===== config.mk =====
export PLATFORM = ihp-sg13g2
export DESIGN_NAME = hazard_ctrl_flat
export DESIGN_NICKNAME = d
export VERILOG_FILES = /design/src/rtl/hazard_if.sv /design/src/rtl/hazard_ctrl.sv /design/src/flat_wrapper.sv
export SDC_FILE = /design/constraint.sdc
export NUM_CORES = 1
export LEC_CHECK = 0
export BUFFER_PORTS_ARGS = -buffer_cell sg13g2_buf_2
export CAP_MARGIN = 10
export CELL_PAD_IN_SITES_DETAIL_PLACEMENT = 0
export CELL_PAD_IN_SITES_GLOBAL_PLACEMENT = 1
export CORE_AREA = 30 30 93 96
export DETAILED_ROUTE_END_ITERATION = 12
export DIE_AREA = 0 0 123 126
export PLACE_DENSITY_LB_ADDON = 0.15
export SYNTH_ARGS = -nofsm -noshare
export SYNTH_HDL_FRONTEND = slang
export SYNTH_SLANG_ARGS = --single-unit
export TNS_END_PERCENT = 50

===== constraint.sdc =====
create_clock -name CLK -period 1.1 [get_ports CLK]
set_input_delay 0.055 -clock CLK [delete_from_list [all_inputs] [get_ports CLK]]
set_output_delay 0.055 -clock CLK [all_outputs]
set_load 0.02 [all_outputs]

===== src/rtl/hazard_if.sv =====
// Status/enable bundle between the pipeline datapath (master) and hazard_ctrl (slave).
interface hazard_if #(
    parameter int REGW = 5
);
    logic            ihit;
    logic            dhit;
    logic            dmem_req;
    logic            EX_memread;
    logic [REGW-1:0] EX_wsel;
    logic [REGW-1:0] ID_rs;
    logic [REGW-1:0] ID_rt;
    logic            ID_rt_used;
    logic            EX_branch_taken;
    logic            MEM_halt;
    logic            pc_en;
    logic            ifid_en;
    logic            idex_en;
    logic            exmem_en;
    logic            memwb_en;
    logic            ifid_flush;
    logic            idex_flush;
    logic            halted;
    logic [1:0]      state;

    modport master (
        output ihit, dhit, dmem_req, EX_memread, EX_wsel, ID_rs, ID_rt,
               ID_rt_used, EX_branch_taken, MEM_halt,
        input  pc_en, ifid_en, idex_en, exmem_en, memwb_en,
               ifid_flush, idex_flush, halted, state
    );

    modport slave (
        input  ihit, dhit, dmem_req, EX_memread, EX_wsel, ID_rs, ID_rt,
               ID_rt_used, EX_branch_taken, MEM_halt,
        output pc_en, ifid_en, idex_en, exmem_en, memwb_en,
               ifid_flush, idex_flush, halted, state
    );
endinterface


===== src/rtl/hazard_ctrl.sv =====
// Five-stage pipeline sequencing: stage enables, bubble flushes, PC enable and halt.
// Optional performance counters are built when HAZARD_PERF_CNT_EN is defined.
module hazard_ctrl #(
    parameter int REGW = 5
) (
    input  logic        CLK,
    input  logic        nRST,
    hazard_if.slave     hz
`ifdef HAZARD_PERF_CNT_EN
    ,
    output logic [31:0] stall_cycles,
    output logic [15:0] flush_count,
    output logic [15:0] lu_count
`endif
);
    typedef enum logic [1:0] {
        RUN    = 2'd0,
        DWAIT  = 2'd1,
        DRAIN  = 2'd2,
        HALTED = 2'd3
    } state_e;

    typedef struct packed {
        logic pc_en;
        logic ifid_en;
        logic idex_en;
        logic exmem_en;
        logic memwb_en;
        logic ifid_flush;
        logic idex_flush;
    } ctrl_t;

    localparam logic [REGW-1:0] ZERO_REG = '0;

    state_e state_q, state_d;
    ctrl_t  ctrl;
    logic   halted;
    logic   lu;
    logic   dmiss;
    logic   advance;

    assign lu = hz.EX_memread && (hz.EX_wsel != ZERO_REG) &&
                ((hz.EX_wsel == hz.ID_rs) || (hz.ID_rt_used && (hz.EX_wsel == hz.ID_rt)));
    assign dmiss = hz.dmem_req && !hz.dhit;

    // Cycles in which the normal branch / load-use / fetch rules decide the enables.
    assign advance = ((state_q == RUN) && !hz.MEM_halt && !dmiss) ||
                     ((state_q == DWAIT) && hz.dhit);

    always_ff @(posedge CLK) begin
        // NOTE: sequential state uses non-blocking assignments so every register samples pre-edge values.
        if (!nRST) state_q <= RUN;
        else       state_q <= state_d;
    end

    always_comb begin
        // NOTE: defaulting every comb output first guarantees no latch on untaken branches.
        state_d = state_q;
        unique case (state_q)
            RUN: begin
                if (hz.MEM_halt) state_d = DRAIN;
                else if (dmiss)  state_d = DWAIT;
            end
            DWAIT:   if (hz.dhit) state_d = RUN;
            DRAIN:   state_d = HALTED;
            HALTED:  state_d = HALTED;
            default: state_d = RUN;
        endcase
    end

    always_comb begin
        ctrl   = '0;
        halted = 1'b0;
        if (nRST) begin
            halted = (state_q == HALTED);
            if ((state_q == RUN) && hz.MEM_halt) begin
                ctrl.memwb_en = 1'b1;
            end else if (advance) begin
                if (hz.EX_branch_taken) begin
                    ctrl = '1;
                end else if (lu) begin
                    ctrl.idex_en    = 1'b1;
                    ctrl.idex_flush = 1'b1;
                    ctrl.exmem_en   = 1'b1;
                    ctrl.memwb_en   = 1'b1;
                end else if (!hz.ihit) begin
                    ctrl            = '1;
                    ctrl.pc_en      = 1'b0;
                    ctrl.idex_flush = 1'b0;
                end else begin
                    ctrl            = '1;
                    ctrl.ifid_flush = 1'b0;
                    ctrl.idex_flush = 1'b0;
                end
            end
        end
    end

    assign hz.pc_en      = ctrl.pc_en;
    assign hz.ifid_en    = ctrl.ifid_en;
    assign hz.idex_en    = ctrl.idex_en;
    assign hz.exmem_en   = ctrl.exmem_en;
    assign hz.memwb_en   = ctrl.memwb_en;
    assign hz.ifid_flush = ctrl.ifid_flush;
    assign hz.idex_flush = ctrl.idex_flush;
    assign hz.halted     = halted;
    assign hz.state      = state_q;

`ifdef HAZARD_PERF_CNT_EN
    logic [31:0] stall_q, stall_d;
    logic [15:0] flush_q, flush_d;
    logic [15:0] lucnt_q, lucnt_d;
    logic        rule_branch;
    logic        rule_lu;

    assign rule_branch = nRST && advance && hz.EX_branch_taken;
    assign rule_lu     = nRST && advance && !hz.EX_branch_taken && lu;

    // Saturating counters: hold at all-ones instead of wrapping.
    always_comb begin
        stall_d = stall_q;
        flush_d = flush_q;
        lucnt_d = lucnt_q;
        if (nRST && (state_q != HALTED) && !ctrl.pc_en && (stall_q != '1)) stall_d = stall_q + 32'd1;
        if (rule_branch && (flush_q != '1)) flush_d = flush_q + 16'd1;
        if (rule_lu && (lucnt_q != '1))     lucnt_d = lucnt_q + 16'd1;
    end

    always_ff @(posedge CLK) begin
        if (!nRST) begin
            stall_q <= '0;
            flush_q <= '0;
            lucnt_q <= '0;
        end else begin
            stall_q <= stall_d;
            flush_q <= flush_d;
            lucnt_q <= lucnt_d;
        end
    end

    assign stall_cycles = stall_q;
    assign flush_count  = flush_q;
    assign lu_count     = lucnt_q;
`endif
endmodule


===== src/flat_wrapper.sv =====
// flat-port wrapper written by rule: the top's interface ports become plain ports
module hazard_ctrl_flat 
#(
    parameter int REGW = 5
)
  (CLK, nRST, hz_ihit, hz_dhit, hz_dmem_req, hz_EX_memread, hz_EX_wsel, hz_ID_rs, hz_ID_rt, hz_ID_rt_used, hz_EX_branch_taken, hz_MEM_halt, hz_pc_en, hz_ifid_en, hz_idex_en, hz_exmem_en, hz_memwb_en, hz_ifid_flush, hz_idex_flush, hz_halted, hz_state);
  hazard_if #(.REGW(REGW)) hz_i ();
  input  logic CLK;
  input  logic nRST;
  input wire logic [$bits(hz_i.ihit)-1:0] hz_ihit;
  input wire logic [$bits(hz_i.dhit)-1:0] hz_dhit;
  input wire logic [$bits(hz_i.dmem_req)-1:0] hz_dmem_req;
  input wire logic [$bits(hz_i.EX_memread)-1:0] hz_EX_memread;
  input wire logic [$bits(hz_i.EX_wsel)-1:0] hz_EX_wsel;
  input wire logic [$bits(hz_i.ID_rs)-1:0] hz_ID_rs;
  input wire logic [$bits(hz_i.ID_rt)-1:0] hz_ID_rt;
  input wire logic [$bits(hz_i.ID_rt_used)-1:0] hz_ID_rt_used;
  input wire logic [$bits(hz_i.EX_branch_taken)-1:0] hz_EX_branch_taken;
  input wire logic [$bits(hz_i.MEM_halt)-1:0] hz_MEM_halt;
  output wire logic [$bits(hz_i.pc_en)-1:0] hz_pc_en;
  output wire logic [$bits(hz_i.ifid_en)-1:0] hz_ifid_en;
  output wire logic [$bits(hz_i.idex_en)-1:0] hz_idex_en;
  output wire logic [$bits(hz_i.exmem_en)-1:0] hz_exmem_en;
  output wire logic [$bits(hz_i.memwb_en)-1:0] hz_memwb_en;
  output wire logic [$bits(hz_i.ifid_flush)-1:0] hz_ifid_flush;
  output wire logic [$bits(hz_i.idex_flush)-1:0] hz_idex_flush;
  output wire logic [$bits(hz_i.halted)-1:0] hz_halted;
  output wire logic [$bits(hz_i.state)-1:0] hz_state;
  assign hz_i.ihit = hz_ihit;
  assign hz_i.dhit = hz_dhit;
  assign hz_i.dmem_req = hz_dmem_req;
  assign hz_i.EX_memread = hz_EX_memread;
  assign hz_i.EX_wsel = hz_EX_wsel;
  assign hz_i.ID_rs = hz_ID_rs;
  assign hz_i.ID_rt = hz_ID_rt;
  assign hz_i.ID_rt_used = hz_ID_rt_used;
  assign hz_i.EX_branch_taken = hz_EX_branch_taken;
  assign hz_i.MEM_halt = hz_MEM_halt;
  assign hz_pc_en = hz_i.pc_en;
  assign hz_ifid_en = hz_i.ifid_en;
  assign hz_idex_en = hz_i.idex_en;
  assign hz_exmem_en = hz_i.exmem_en;
  assign hz_memwb_en = hz_i.memwb_en;
  assign hz_ifid_flush = hz_i.ifid_flush;
  assign hz_idex_flush = hz_i.idex_flush;
  assign hz_halted = hz_i.halted;
  assign hz_state = hz_i.state;
  hazard_ctrl #(.REGW(REGW)) u_core (.CLK(CLK), .nRST(nRST), .hz(hz_i));
endmodule

==> impl_metrics.yaml, run 1 <==
status:
  status: "finished clean"
routing:
  postRouteAntennaNets: 0
  finalWirelength_um: 2174
  drc: 0
  dr_total_vias: 372
  wire_per_inst_um: 26.51
  via_per_inst: 4.537
  drt_iter0_drc: 4
  drt_first_pass_iters: 4
yosys:
  yosys.area.top_type: "xor2_1"
  syn_area_per_cell_um2: 12.46
  synth_compound_area_share_pct: 10.67
  synthMuxAreaShare_pct: 0
  synth_top_area_share_pct: 23.30
  synthSimpleGateAreaFrac_pct: 39.48
  synth_seq_cells: 2
  synth_comb_area_leader: "simple AND/OR/NAND/NOR gates"
  synth_xor_area_share_pct: 25.89
  syn-cell-area_um2: 560.7
  synth_area_leaders: "xor2_1 23%, dfrbpq_1 17%, nor3_2 5.8%"
  ys_seq_area_share_pct: 17.48
  yosys_warnings: 1
  syn_inst: 45
  synth.distinct_cells: 22
final_layout:
  final_nets: 108
  final_common_cell: "buf_2"
  diodes: 0
  largest_reg_flops: 2
  stdcell_count: 82
  finish.instance_area_um2: 901.8
  syn2layout_area_growth_pct: 60.84
  mostFrequentLayoutCells: "36 x buf_2, 9 x xor2_1, 4 x inv_1, 4 x nor2_1"
  layout-drive-gt1-share_pct: 50.00
worst_setup_path:
  critPathBufInv: 2
  ff2ff_setup_slack_ps: 530
  cp_slowest_stage_delay_ps: 210
  rr_startpoint: "u_core.hz.state[0]$_SDFFE_PN0P_"
  reg2reg_to: "u_core.hz.state[1]$_SDFFE_PN0P_"
  cp_max_fo: 6
  endpoint_kind: "output pin"
  critical_path.cell_chain: "nand2b_1, nand3_1, buf_4, nor3_1, a21o_1, buf_2"
  crit_path_start_kind: "flip-flop"
  crit_family: "simple AND/OR/NAND/NOR gates"
  criticalPathCategory: "flip-flop to output pin"
  crit_slowest_cell: "dfrbpq_1"
  crit_arrival_ps: 930
  required_ps: 1040
  ff2ff_path_depth: 3
global_route:
  grt_use_total_pct: 1.997
  grt_first_pass_wirelength_um: 3045
  antenna_found_initial: 0
  grt_pass1_vias: 426
  grt_max_degree: 7
  grt-ovfl-total: 0
floorplan:
  io_pins: 34
  coreArea_um2: 4010
  start_util_pct: 13.98
  num_rows: 17
  die_x_um: 123
  dieArea_um2: 15500
  fp.dieH_um: 126
  taps: 0
timing:
  fin_crit_ps: 985.9
  drv_fanout: 0
  fin_crit_sh_pct: 89.62
  fin_skew_ps: 0.7948
  grt_setup_unrepaired: "no"
  maxSlewViolCount: 0
  tightest_slew_ps: 147.0
  layout_setup_ws_ps: 114.1
  timing.fmax_mhz: 1014
  setup_viol: 0
  hold_viol: 0
  setup_tns_ps: 0
  slew_headroom_pct: 94.14
worst_hold_path:
  worstHoldPathType: "input port to flip-flop"
  holdPathStages: 3
  min_to: "u_core.hz.state[0]$_SDFFE_PN0P_"
  holdCritStartpoint: "nRST"
power:
  p_per_area_nw_per_um2: 342.0
  ir_drop_uv: 1374
  power.leakage_nw: 193.6
  finalPower_mw: 0.3084
clocking:
  clk_latency_ps: 130
  clkSinkCount: 2
  clock_path_buffers: 2
  clk_pin_slew_ps: 20
  cts_made_buffers: 3
  cts_tree: "built"
  cts-root-buf: "buf_2"
  htreeDepth: 1
placed_design:
  io_buffers: 33
  dp_hpwl_um: 2031
  dp_cells: 78
  postPlaceCellArea_um2: 860.0
  place.gp.congestion: 0.5185
  post-place-ws_ps: 165.1
flow_run:
  maxCapViolations: 0
-- repair_timing --
item                                   4_1_cts  5_1_grt
resized for setup                            0        0
setup buffers                                0        1
hold buffers                                 0        0
endpoints found under the hold margin        0        0
setup endpoints to repair                    0        3
-- final cells by class --
class / instances / area [um^2]
multi-input cells: 37 / 426.4
inverters: 4 / 21.77
fillers: 311 / 3108
clock buffers: 3 / 27.22
flip-flops and latches: 2 / 97.98
tie cells: 2 / 14.52
repair buffers: 34 / 313.9
-- logic make-up after synthesis --
logic type,Yosys count
AND/OR/NAND/NOR,21
XOR/XNOR,10
AO/OA/AOI/OAI,6
buffers and inverters,5
flip-flops,2
other,1
-- worst min-delay path: stages --
cell and delay, ps:
buf_2 70, o21ai_1 40, inv_1 30
-- synthesized netlist by cell type, drive strengths merged --
master	n
buf	1
nand2b	3
xor2	9
or4	1
tiehi	1
and2	2
nor2	4
nand3	1
a21o	1
inv	4
xnor2	1
nor2b	2
a21oi	1
o21ai	3
nor3	5
and3	1
nor4	1
nand2	1
dfrbpq	2
a22oi	1
-- where the power goes --
group / internal, mW / switching, mW
logic: 0.0630 / 0.0584
clock network: 0.0528 / 0.0246
registers: 0.105 / 0.00422
-- worst max path at each step --
stage / startpoint / endpoint / slack (ps) / cells past startpoint
global route: u_core.hz.state[0]$_SDFFE_PN0P_ / hz_idex_flush / 20 / 6
CTS: u_core.hz.state[0]$_SDFFE_PN0P_ / hz_idex_flush / 20 / 5
detailed placement: u_core.hz.state[0]$_SDFFE_PN0P_ / hz_idex_flush / 170 / 5
finish: u_core.hz.state[0]$_SDFFE_PN0P_ / hz_idex_flush / 110 / 6
global placement: u_core.hz.state[0]$_SDFFE_PN0P_ / hz_idex_flush / 190 / 5
floorplan: u_core.hz.state[0]$_SDFFE_PN0P_ / hz_idex_flush / 180 / 4
-- metal layers --
| layer | wire (um) | vias up | part of all wire (%) | GRT usage, % |
|---|---|---|---|---|
| Metal3 | 1104 | 2 | 51 | 3.602 |
| Metal2 | 1051 | 149 | 48 | 4.482 |
| Metal1 | - | 221 | - | - |
| Metal4 | 19 | 0 | 0.87 | 0 |
| Metal5 | 0 | - | 0 | 0 |
-- stage by stage --
stage               hold slack, ps  utilization (%)
floorplan                    139.6                -
global placement             231.8            21.45
detailed placement           230.1            21.45
CTS                          95.21            22.13
global route                 95.64            22.49
finish                       98.84            22.49
No activity file was read; power rests on OpenSTA's default activity.
==> run 2, diff against run 1 <==
--- a/config.mk
+++ b/config.mk
@@ -11,4 +11,5 @@
 export CELL_PAD_IN_SITES_GLOBAL_PLACEMENT = 1
 export CORE_AREA = 30 30 93 96
+export CTS_CLUSTER_DIAMETER = 60
 export DETAILED_ROUTE_END_ITERATION = 12
 export DIE_AREA = 0 0 123 126
==> constraint.sdc (replaced) <==
create_clock -name CLK -period 1.1 [get_ports CLK]
set_input_delay 0.22 -clock CLK [delete_from_list [all_inputs] [get_ports CLK]]
set_output_delay 0.22 -clock CLK [all_outputs]
set_load 0.02 [all_outputs]
==> run 2 against run 1 <==
The run now ends with negative setup slack unresolved. Combinational power rose by 19%. Final cell count rose by 9.8%. Sequential cell count did not move. Worst setup slack got worse by 210 ps. Highest routed layer is now Metal3. First-iteration DRC count rose by 50%. Wire length rose by 6.0%. Maximum frequency fell by 18%. Total power rose by 7.2%. Sequential power barely moved. Largest cell class is now buffers. Clock-buffer cell count did not move. Register-to-register slack got worse by 40 ps. Non-clock buffer count rose by 8.
==> impl_metrics.yaml, run 2 (same netlist as run 1, synthesis figures left out) <==
routing:
  dr_total_vias: 395
  wire_per_inst_um: 25.60
  via_per_inst: 4.389
  drt_first_pass_iters: 3
  finalWirelength_um: 2304
  postRouteAntennaNets: 0
  wl_metal3_um: 1120
  wl_metal4_um: 0
  metal2_length_um: 1183
  drc: 0
  drt_iter0_drc: 6
final_layout:
  syn2layout_area_growth_pct: 85.76
  post-route-util_pct: 25.97
  diodes: 0
  final_nets: 116
  layout-drive-gt1-share_pct: 47.78
  mostFrequentLayoutCells: "31 x buf_2, 9 x xor2_1, 8 x buf_1"
  largest_reg_flops: 2
  final_common_cell: "buf_2"
  finish.instance_area_um2: 1041
timing:
  fin_crit_sh_pct: 108.8
  timing.fmax_mhz: 835.9
  fin_crit_ps: 1196
  holdWs_ps: 326.9
  slew_headroom_pct: 94.23
  tightest_slew_ps: 144.8
  setup_viol: 4
  grt_setup_unrepaired: "yes"
  maxSlewViolCount: 0
  drv_fanout: 0
  fin_skew_ps: 0.7327
  layout_setup_ws_ps: -96.37
  hold_viol: 0
power:
  finalPower_mw: 0.3307
  power.leakage_nw: 190.1
  p_per_area_nw_per_um2: 317.5
  ir_drop_uv: 1359
worst_setup_path:
  cp_slowest_stage_delay_ps: 160
  rr_startpoint: "u_core.hz.state[0]$_SDFFE_PN0P_"
  crit_slowest_cell: "nor3_2"
  critPathBufInv: 2
  crit_arrival_ps: 980
  crit_path_start: "hz_ID_rt[3]"
  cp_max_fo: 3
  crit_family: "simple AND/OR/NAND/NOR gates"
  ff2ff_path_depth: 4
  crit_path_start_kind: "input port"
  crit_cells: 7
  required_ps: 880
  endpoint_kind: "output pin"
  criticalPathCategory: "input port to output pin"
  critical_path.cell_chain: "buf_8, xor2_1, nor4_2, a22oi_1, nor3_2, nor3_1, buf_2"
status:
  status: "finished with violations"
  violations: "negative setup slack"
global_route:
  antenna_found_initial: 0
  grt_max_degree: 7
  grt_first_pass_wirelength_um: 3283
  grt_pass1_vias: 443
  grt-ovfl-total: 0
  grt_use_total_pct: 2.100
clocking:
  cts_tree: "built"
  htreeDepth: 1
  clkSinkCount: 2
  clk_latency_ps: 130
  clk_pin_slew_ps: 20
  cts_made_buffers: 3
  ctsHoldBuffers: 0
  cts-root-buf: "buf_2"
  clock_path_buffers: 2
floorplan:
  start_util_pct: 13.98
  io_pins: 34
  num_rows: 17
  fp.dieH_um: 126
  die_x_um: 123
  coreArea_um2: 4010
  dieArea_um2: 15500
  taps: 0
flow_run:
  maxCapViolations: 0
placed_design:
  dp_hpwl_um: 2130
  io_buffers: 33
  place.gp.congestion: 0.5186
  postPlaceCellArea_um2: 925.3
worst_hold_path:
  holdPathStages: 4
  holdCritStartpoint: "hz_dhit"
  worstHoldPathType: "input port to flip-flop"
==> run 2: where the power goes <==
part,switching [mW],total (mW),internal [mW]
combinational,0.0629,0.144,0.0808
sequential,0.00289,0.109,0.106
clock,0.0251,0.0780,0.0528
==> run 2: final timing paths <==
path                                                   endpoint  slack (ps)
worst max-delay path                                   hz_pc_en        -100
worst max register to register  u_core.hz.state[1]$_SDFFE_PN0P_         490
worst min register to register  u_core.hz.state[0]$_SDFFE_PN0P_         420
worst min-delay path            u_core.hz.state[0]$_SDFFE_PN0P_         330
==> run 2: through the flow <==
stage | setup TNS, ps | std cells | setup WS, ps
after floorplan | 0 | 46 | 13.41
after detailed placement | -414.8 | 86 | -112.5
after global routing | -684.9 | 90 | -162.2
after global placement | -408.6 | 86 | -109.3
after CTS | -384.0 | 89 | -109.6
final | -333.3 | 90 | -96.37
==> run 2: repair_timing <==
item | CTS | global route
pin swaps | 4 | 3
gates cloned | 0 | 0
setup buffers | 0 | 1
endpoints found under the setup margin | 6 | 6
hold endpoints to repair | 0 | 0
resized for setup | 6 | 1
==> run 2: final cells by class <==
class | count | area, um^2
Fill cell | 297 | 2968
Timing Repair Buffer | 42 | 444.5
Multi-Input combinational cell | 37 | 433.6
Sequential cell | 2 | 99.79
Clock buffer | 3 | 27.22
Inverter | 4 | 21.77
Tie cell | 2 | 14.52
==> run 2: metal layers <==
metal	share of wire [%]	GRT usage [%]	up-vias
Metal2	51	4.840	158
Metal1	-	-	237
Metal4	0	0	0
Metal3	49	3.692	0
Metal5	0	0	-
==> run 2: worst reg2reg max path: stages, from the launching register on <==
cell and delay (ps):
dfrbpq_2 200, nand2b_1 80, buf_1 80, nand2b_1 60
and2_1 80
